<file path="config.mk">
export PLATFORM = ihp-sg13g2
export DESIGN_NAME = fulladder
export DESIGN_NICKNAME = d
export VERILOG_FILES = /design/src/rtl/fulladder_pkg.sv /design/src/rtl/fulladder_fa_cell.sv /design/src/rtl/fulladder.sv
export SDC_FILE = /design/constraint.sdc
export NUM_CORES = 1
export LEC_CHECK = 0
export BUFFER_PORTS_ARGS = -buffer_cell sg13g2_buf_1
export CAP_MARGIN = 20
export CORE_AREA = 20 20 83 86
export DETAILED_ROUTE_END_ITERATION = 10
export DIE_AREA = 0 0 103 106
export SYNTH_ARGS = -nofsm -noshare
export SYNTH_HDL_FRONTEND = slang
export SYNTH_SLANG_ARGS = --single-unit
</file>
<file path="constraint.sdc">
create_clock -name clk -period 1.2 [get_ports clk]
set_clock_uncertainty 0.1 [all_clocks]
set_input_delay 0.24 -clock clk [delete_from_list [all_inputs] [get_ports clk]]
set_output_delay 0.24 -clock clk [all_outputs]
set_load 0.01 [all_outputs]
</file>
<file path="src/rtl/fulladder_pkg.sv">
// fulladder_pkg: shared constants for the three-operand adder
package fulladder_pkg;
  localparam int FA_DEFAULT_WIDTH = 4;
endpackage

</file>
<file path="src/rtl/fulladder_fa_cell.sv">
// fa_cell: purely combinational 1-bit full adder
module fa_cell (
  input  logic a,
  input  logic b,
  input  logic ci,
  output logic s,
  output logic co
);
  assign s  = a ^ b ^ ci;
  assign co = (a & b) | (a & ci) | (b & ci);
endmodule

</file>
<file path="src/rtl/fulladder.sv">
// fulladder: registered a+b+cin via a carry-save row feeding a ripple row
module fulladder
  import fulladder_pkg::*;
#(
  parameter int WIDTH = FA_DEFAULT_WIDTH
) (
  input  logic             clk,
  input  logic             rst,
  input  logic [WIDTH-1:0] a,
  input  logic [WIDTH-1:0] b,
  input  logic [WIDTH-1:0] cin,
  output logic [WIDTH-1:0] sum,
  output logic             carry
);
  logic [WIDTH-1:0] cs_s;
  logic [WIDTH-1:0] cs_c;
  logic [WIDTH:0]   x;
  logic [WIDTH:0]   y;
  logic [WIDTH:0]   r;
  logic [WIDTH+1:0] rc;
  for (genvar i = 0; i < WIDTH; i++) begin : g_csa
    fa_cell u_csa (.a(a[i]), .b(b[i]), .ci(cin[i]), .s(cs_s[i]), .co(cs_c[i]));
  end
  assign x     = {1'b0, cs_s};
  assign y     = {cs_c, 1'b0};
  assign rc[0] = 1'b0;
  for (genvar i = 0; i <= WIDTH; i++) begin : g_rca
    fa_cell u_rca (.a(x[i]), .b(y[i]), .ci(rc[i]), .s(r[i]), .co(rc[i+1]));
  end
  // Output register: clear on reset, otherwise capture the low bits and overflow of the total
  always_ff @(posedge clk) begin
    if (rst) begin
      sum   <= '0;
      carry <= 1'b0;
    end else begin
      sum   <= r[WIDTH-1:0];
      carry <= r[WIDTH] | rc[WIDTH+1];
    end
  end
endmodule

</file>
# == Word-level counts from Yosys, hierarchy flattened ==
# Index checks and enable logic that the tools add are counted.
# totals
regBits,5
word_cells,49
in_bits,14
output_inout_bits,5
# classes
n_bitwise,47
# ops
cell,n
AND 1 bit,20
bitwise XOR 1 bit,14
bitwise OR 1 bit,13

# == Longest topological paths before layout ==
# Gate-level depths: netlist (run 1).
# depth
word_depth,12
depth_mapped,5
depth_no_buf,5

# == Cells and area by module ==
# From an unflattened synthesis (run 1), not the netlist that was laid out.
# hier_totals
cells_unflattened,58
hier_area_um2,783.8
# by_module_without_submodules
module,seq_area_each_um2,area_per_inst_um2,cells_each,n_inst
fa_cell,0.0,52.6,5,9
fulladder,244.9,310.3,13,1

# == Least setup slack after synthesis (run 1) ==
# Ideal clock, no wire load.
# synth_path
kind,input to register
start,input a[0]
end,register sum[3]
setup_slack_ns,0.099
arrival_ns,0.883
cell_stages,5
n_path_buf,0
required_ns,0.981
setup_time_ns,0.119
path_cell_list,a21o_2 nand4_1 a221oi_1 xnor2_1 nor2_1
# synth_between
elab_chain_cells,8
elab_cells_between_ends,10
classes_between,bitwise (10)
# synth_lines
item,line_no,source
start: declaration,fulladder.sv:9,"input logic [WIDTH-1:0] a,"
AND 1 bit,fulladder_fa_cell.sv:10,assign co = (a & b) | (a & ci) | (b & ci);
bitwise OR 1 bit (*) (2 in series),fulladder_fa_cell.sv:10,
AND 1 bit (*),fulladder_fa_cell.sv:10,
AND 1 bit,fulladder_fa_cell.sv:10,
bitwise OR 1 bit,fulladder_fa_cell.sv:10,
bitwise OR 1 bit (*),fulladder_fa_cell.sv:10,
bitwise XOR 1 bit (*),fulladder_fa_cell.sv:9,assign s = a ^ b ^ ci;
end signal: assignment,fulladder.sv:36,sum <= r[WIDTH-1:0];
end: declaration,fulladder.sv:12,"output logic [WIDTH-1:0] sum,"
# Mark *: on every way between the ends. The rest lies on a longest branch, timed or not.
# A chain may end at the register's enable or synchronous reset.

# == Final worst setup path (run 1) ==
# layout_path
start,input cin[0]
end,register sum[3]
# layout_between
elab_chain_cells,8
elab_cells_between_ends,10
classes_between,bitwise (10)
# layout_lines
item,line_no,source
start: declaration,fulladder.sv:11,"input logic [WIDTH-1:0] cin,"
AND 1 bit,fulladder_fa_cell.sv:10,
bitwise OR 1 bit,fulladder_fa_cell.sv:10,
bitwise OR 1 bit (*),fulladder_fa_cell.sv:10,
AND 1 bit (*),fulladder_fa_cell.sv:10,
AND 1 bit,fulladder_fa_cell.sv:10,
bitwise OR 1 bit,fulladder_fa_cell.sv:10,
bitwise OR 1 bit (*),fulladder_fa_cell.sv:10,
bitwise XOR 1 bit (*),fulladder_fa_cell.sv:9,
# Marked as above.

==> flow_metrics.tcl, run 1 <==
set metrics [dict create \
    p_sw_uw 100.5 \
    yosys.area.top_type_share_pct 36.59 \
    cts_root_buf "buf_2" \
    cellPowerDensity_nw_per_um2 508.1 \
    drv_slew 0 \
    first_pass_iters 4 \
    tightest_slew_ps 201.6 \
    fillerInstances 278 \
    internal_power_uw 355.6 \
    dr_wl_metal3_um 628 \
    cp_data_arrival_time_ps 1020 \
    yosys.area.top_type "dfrbpq_1" \
    antenna_found_initial 0 \
    drtIter0Drc 10 \
    path_max_fanout 3 \
    die_h_um 106 \
    p_leak_uw 0.1802 \
    dp_hpwl_um 1292 \
    pwr-share-clk_pct 20.4 \
    grt_usage_pct 2.100 \
    cp.buffers_inverters 1 \
    metal2Wirelength_um 818 \
    multi_input_area_um2 411.9 \
    htree_levels 1 \
    drc 0 \
    finalCritPeriodShare_pct 91.21 \
    num_antenna_cells 0 \
    cts_buffers 3 \
    layout_commonest_cell "buf_1" \
    cts_buffer_depth 2 \
    synth_cell_types 19 \
    crit_family "compound AO/OA/AOI/OAI gates" \
    syn2layout_area_growth_pct 34.15 \
    post-route-util_pct 23.80 \
    peakVddDrop_v 0.0005258 \
    status "finished clean" \
    power_frac_seq_pct 56.1 \
    cts_setup_buffers 0 \
    slew_headroom_pct 91.96 \
    yosysWarnings 1 \
    syn_area_um2 669.5 \
    power.total_uw 456.3 \
    netlist_instances 45 \
    start_util_pct 17.74 \
    worstPathRequired_ps 1130 \
    fin_nets 91 \
    ant_nets 0 \
    crit_path_top_delay_cell "a221oi_1" \
    finalSetupViolCount 0 \
    rows 16 \
    wl_per_cell_um 19.09 \
    n_tap_cell 0 \
    post_cts_resize_count 0 \
    boundaryPins 19 \
    die_area_um2 10920 \
    ff_latch_area_um2 244.9 \
    metal4_length_um 4 \
    seq_area_frac_synth_pct 36.59 \
    hold_class "in -> reg" \
    combPwrFrac_pct 23.5 \
    grt_pass1_vias 429 \
    dieWidth_um 103 \
    synth_ff_type "dfrbpq_1" \
    final_cell_mix "buf_1, xnor2_1, nor2_1" \
    gp_congestion 0.5064 \
    cts_sinks 5 \
    port_buffers 18 \
    path_cells "buf_1, a21o_2, nand4_1, a221oi_1, xnor2_1, nor2_1" \
    routed_wl_um 1451 \
    rsz0062_at_grt "no" \
    clk_pin_slew_ps 40 \
    drv_fanout 0 \
    period_minus_slack_ps 1095 \
    viasPerCell 4.816 \
    cts_hold_buffers 0 \
    grt_max_degree 6 \
    startpoint_type "input pin" \
    avgSynthCellArea_um2 14.88 \
    hold_viol_final 0 \
    drive_gt1_share_pct 6.579 \
    synthTopCellsByArea "dfrbpq_1, xnor2_1, nor2_1" \
    maxCapViolations 0 \
    worstSetupPathType "in -> reg" \
    synth_seq_cells 5 \
    grt_pass1_wl_um 2505 \
    p_sw_share_pct 22.03 \
    cts_tree "done" \
    fmax_mhz 913.7 \
    core_area_um2 3774 \
    routed-via-count 366 \
    grt_overflow 0 \
    slowest_delay_ps 250 \
    endpoint_kind "flip-flop" \
]
==> sequential cells by signal, indices dropped and copies added (netlist names) <==
register	flops
carry	1
sum	4
==> cell usage after synthesis, types with 2 or more instances <==
library cell  number
a21o_1             2
a21oi_1            5
dfrbpq_1           5
nor2_1             8
o21ai_1            2
xnor2_1            8
xor2_1             3
==> per-layer routing <==
layer   part of all wire [%]  vias to the layer above  track usage [%]
Metal5                     0                        -                0
Metal4                  0.28                        0                0
Metal3                    43                        2            3.127
Metal2                    56                      152            5.655
Metal1                     -                      212                -
==> power by group through the flow <==
stage / Combinational (uW) / Clock, uW / Sequential [uW]
after floorplan: 59.4 / 0 / 264
after global placement: 104 / 0 / 258
after detailed placement: 109 / 0 / 258
after CTS: 109 / 96.0 / 256
after global routing: 123 / 104 / 257
final: 107 / 93.0 / 256
==> final timing paths <==
kind / startpoint / endpoint / depth (start not counted)
worst max-delay path: cin[0] / sum[3] / 6
worst min-delay path: rst / carry / 2
==> kinds of logic after synthesis <==
| group | Yosys count | synth area share, % |
|---|---|---|
| AND/OR/NAND/NOR | 15 | 18.43 |
| buffers and inverters | 1 | 0.8131 |
| XOR/XNOR | 11 | 23.85 |
| AO/OA/AOI/OAI | 12 | 19.24 |
| other | 1 | 1.084 |
| flip-flops | 5 | 36.59 |
==> stage by stage <==
step           setup slack (ps)  TNS, ps  std cells  cell area, um2  hold WS [ps]
3_3_place_gp              1.428        0         72           865.5         328.9
3_5_place_dp             -57.94   -107.2         72           865.5         332.7
5_1_grt                   29.08        0         76           898.1         183.6
6_report                  105.5        0         76           898.1         177.4
2_1_floorplan             98.65        0         49           698.5         192.7
4_1_cts                   101.2        0         76           898.1         181.3
==> area by class of cell <==
| type | instances | share of cell area [%] |
|---|---|---|
| clock buffers | 3 | 3.030 |
| clock inverters | 1 | 0.6061 |
| inverters | 1 | 0.6061 |
| multi-input cells | 38 | 45.86 |
| flip-flops and latches | 5 | 27.27 |
| tie cells | 5 | 4.040 |
| repair buffers | 23 | 18.59 |
No activity file was read; power rests on OpenSTA's default activity.
==> inputs of run 2 (changes only) <==
Settings changed: CORE_AREA 20 20 83 86 to 35 35 98 101, DIE_AREA 0 0 103 106 to 0 0 133 136.
==> run 2 against run 1 <==
- critical path depth did not move
- clock power fell by 2%
- sequential power barely moved
- first-iteration DRC count decreased by 20%
- worst setup slack worse by 5.8 ps
- global-route usage fell by 0.76 points
- largest cell class unchanged
- cell count unchanged
- die area is 66% higher
- power hardly changed
- routed wire length is 14% higher
- final area unchanged
==> flow_metrics.tcl, run 2 (synthesized netlist as in run 1, its figures left out) <==
set metrics [dict create \
    wl_per_cell_um 21.79 \
    startpoint_type "input pin" \
    top_regs "sum: 4 flops, carry: 1 flops" \
    ant_nets 0 \
    worstSetupPathType "in -> reg" \
    cts_setup_buffers 0 \
    layout_commonest_cell "buf_1" \
    boundaryPins 19 \
    first_pass_iters 4 \
    start_util_pct 17.60 \
    cts_buffer_depth 2 \
    drv_slew 0 \
    p_sw_share_pct 21.97 \
    dieWidth_um 133 \
    grt_usage_pct 1.345 \
    timing.final.ws_setup_ps 99.71 \
    largest_reg_flops 4 \
    antenna_found_initial 0 \
    grt_pass1_wl_um 2527 \
    cp_data_arrival_time_ps 1030 \
    fillerInstances 282 \
    rsz0062_at_grt "no" \
    cts_buffers 3 \
    maxCapViolations 0 \
    cts_hold_buffers 0 \
    hold_viol_final 0 \
    finalSetupViolCount 0 \
    final_cell_mix "buf_1, xnor2_1, nor2_1" \
    power_frac_seq_pct 56.2 \
    period_minus_slack_ps 1100 \
    post_cts_resize_count 0 \
    cellPowerDensity_nw_per_um2 507.7 \
    grt_max_degree 6 \
    p_leak_uw 0.1821 \
    finalCritPeriodShare_pct 91.69 \
    syn2layout_area_growth_pct 34.15 \
    die_h_um 136 \
    pwr-share-clk_pct 20.0 \
    grt_pass1_vias 389 \
    tightest_slew_ps 214.7 \
    dpl_cell_area_um2 865.5 \
    drv_fanout 0 \
    fmax_mhz 908.8 \
    endpoint_kind "flip-flop" \
    hold_class "in -> reg" \
    drive_gt1_share_pct 6.579 \
    core_area_um2 3803 \
    drtIter0Drc 8 \
    clk_pin_slew_ps 40 \
    cts_sinks 5 \
    worstPathRequired_ps 1130 \
    status "finished clean" \
    gp_congestion 0.4880 \
    viasPerCell 4.645 \
    n_tap_cell 0 \
    combPwrFrac_pct 23.8 \
    htree_levels 1 \
    post-route-util_pct 23.62 \
    p_sw_uw 100.2 \
    cts_root_buf "buf_2" \
    drc 0 \
    path_max_fanout 3 \
    slew_headroom_pct 91.44 \
    dp_hpwl_um 1532 \
    fin_nets 91 \
    pre_cts_ws_ps -51.69 \
    peakVddDrop_v 0.0008779 \
    grt_overflow 0 \
    ff_latch_area_um2 244.9 \
    cts_tree "done" \
    die_area_um2 18090 \
    fin_area_um2 898.1 \
    rows 16 \
    internal_power_uw 355.7 \
    routed_wl_um 1656 \
    port_buffers 18 \
    top_register "sum" \
    routed-via-count 353 \
    multi_input_area_um2 411.9 \
    num_antenna_cells 0 \
]
-- run 2: final timing paths --
path / start / end / slack [ps] / depth (start not counted)
setup / recovery: cin[0] / sum[3] / 100 / 6
hold / removal: rst / carry / 180 / 2
-- run 2: final cells by class --
cell class | count | share of cell area (%)
multi-input combinational | 38 | 45.86
tie | 5 | 4.040
timing repair buffer | 23 | 18.59
clock buffer | 3 | 3.030
clock inverter | 1 | 0.6061
sequential | 5 | 27.27
inverter | 1 | 0.6061
-- run 2: worst max-delay path, cell delays in order --
cell,delay (ps)
buf_1,80
a21o_2,120
nand4_1,140
a221oi_1,260
xnor2_1,140
nor2_1,40
-- run 2: layer usage --
metal,vias up,GRT usage (%),wire length [um]
Metal5,-,0,0
Metal4,0,0,26
Metal3,7,2.306,767
Metal2,134,3.169,862
Metal1,212,-,-
-- run 2: metrics by stage --
step	cells	power, uW	TNS [ps]	hold WS [ps]
floorplan	49	323.4	0	192.7
global placement	72	365.0	0	329.1
detailed placement	72	369.2	-90.67	332.5
CTS	76	462.3	0	180.9
global route	76	480.1	0	195.7
finish	76	456.0	0	178.1
-- run 2: power by group through the flow --
stage          clock network (uW)  logic [uW]  registers [uW]
3_3_place_gp                    0         107             258
6_report                     91.2         109             256
3_5_place_dp                    0         110             259
4_1_cts                      95.1         111             257
5_1_grt                      99.3         123             258
2_1_floorplan                   0        59.4             264
==> inputs of run 3 (changes only) <==
Clock period 1.2 ns to 1.4 ns, I/O delays scaled along.
==> run 3 against run 2 <==
- global-route usage barely moved
- first-iteration DRC count did not move
- sequential power fell by 14%
- critical endpoint unchanged
- sequential share of layout area rose by 1.1 points
- non-clock buffer count fell by 5
- sequential cell count did not move
- worst hold slack improved by 37 ps
- routed wire length fell by 1.0%
- combinational power fell by 19%
==> flow_metrics.tcl, run 3 (synthesized netlist as in run 1, its figures left out) <==
set metrics [dict create \
    status "finished clean" \
    layout_commonest_cell "buf_1" \
    cts_hold_buffers 0 \
    port_buffers 18 \
    rsz0062_at_grt "no" \
    pre_cts_ws_ps 70.62 \
    worstPathRequired_ps 1330 \
    fmax_mhz 847.4 \
    min_path_cells 2 \
    viasPerCell 4.972 \
    cp_data_arrival_time_ps 1110 \
    grt_usage_pct 1.328 \
    dieWidth_um 133 \
    worstSetupPathType "in -> reg" \
    finalCritPeriodShare_pct 84.29 \
    dp_hpwl_um 1515 \
    finalSetupViolCount 0 \
    endpoint_kind "flip-flop" \
    setup_tns_ps 0 \
    post_cts_resize_count 0 \
    finalNonFillerCells 71 \
    n_tap_cell 0 \
    cts_root_buf "buf_2" \
    p_leak_uw 0.1844 \
    clk_pin_slew_ps 40 \
    grt_pass1_wl_um 2469 \
    placed_cells 67 \
    hold_viol_final 0 \
    gp_congestion 0.4879 \
    final_cell_mix "buf_1, xnor2_1, nor2_1" \
    routed_wl_um 1639 \
    cts_tree "done" \
    cts_buffer_depth 2 \
    antenna_found_initial 0 \
    grt_max_degree 6 \
    min_delay_worst_endpoint "carry" \
    hold_class "in -> reg" \
    grt_overflow 0 \
    startpoint_type "input pin" \
    die_area_um2 18090 \
    largest_reg_flops 4 \
    timing.final.ws_setup_ps 219.9 \
    fin_nets 86 \
    ant_nets 0 \
    top_regs "sum: 4 flops, carry: 1 flops" \
    path_max_fanout 5 \
    drv_slew 0 \
    cellPowerDensity_nw_per_um2 449.9 \
    num_antenna_cells 0 \
    peakVddDrop_v 0.0007332 \
    syn2layout_area_growth_pct 28.73 \
    period_minus_slack_ps 1180 \
    grt_pass1_vias 371 \
    boundaryPins 19 \
    cts_sinks 5 \
    drtIter0Drc 8 \
    top_register "sum" \
    cts_setup_buffers 0 \
    drive_gt1_share_pct 7.042 \
    first_pass_iters 2 \
    htree_levels 1 \
    start_util_pct 17.60 \
    die_h_um 136 \
    rows 16 \
    wl_per_cell_um 23.08 \
    drv_fanout 0 \
    holdCritStartpoint "rst" \
    slew_headroom_pct 91.67 \
    core_area_um2 3803 \
    tightest_slew_ps 209.0 \
    cts_buffers 3 \
    drc 0 \
    maxCapViolations 0 \
    routed-via-count 353 \
]
[run 3: per-stage QoR]
step | cell area [um2] | total power [uW] | utilization [%] | hold slack (ps)
after floorplan | 698.5 | 277.2 | - | 232.7
after detailed placement | 829.2 | 312.6 | 21.80 | 369.9
final | 861.8 | 387.8 | 22.66 | 215.2
after global placement | 829.2 | 309.3 | 21.80 | 369.9
after CTS | 861.8 | 392.3 | 22.66 | 219.2
after global routing | 861.8 | 409.3 | 22.66 | 227.6
[run 3: area by class of cell]
class	instances	area [um2]
Fill cell	281	2941
Timing Repair Buffer	18	130.6
Clock inverter	1	5.443
Clock buffer	3	27.22
Tie cell	5	36.29
Sequential cell	5	244.9
Inverter	1	5.443
Multi-Input combinational cell	38	411.9
[run 3: worst max-delay path: stages]
cell	delay, ps
buf_1	100
and2_1	110
nand4_1	180
a221oi_1	260
xnor2_1	140
nor2_1	40
[run 3: report_power, final]
part / switching, uW / internal [uW] / total [uW]
clock network: 35.2 / 44.1 / 79.5
registers: 2.39 / 217 / 220
logic: 47.8 / 40.7 / 88.6
[run 3: layer usage]
metal	global-route usage (%)	wire length (um)	up-vias
Metal4	0	0	0
Metal2	2.992	830	149
Metal5	0	0	-
Metal3	2.384	808	0
Metal1	-	-	204
[run 3: worst max path at each step]
stage | startpoint | to | depth (start not counted)
after floorplan | a[0] | sum[3] | 5
after global placement | a[0] | sum[3] | 6
after detailed placement | a[1] | sum[3] | 6
after CTS | a[1] | sum[3] | 6
after global routing | a[1] | carry | 6
final | a[1] | sum[3] | 6
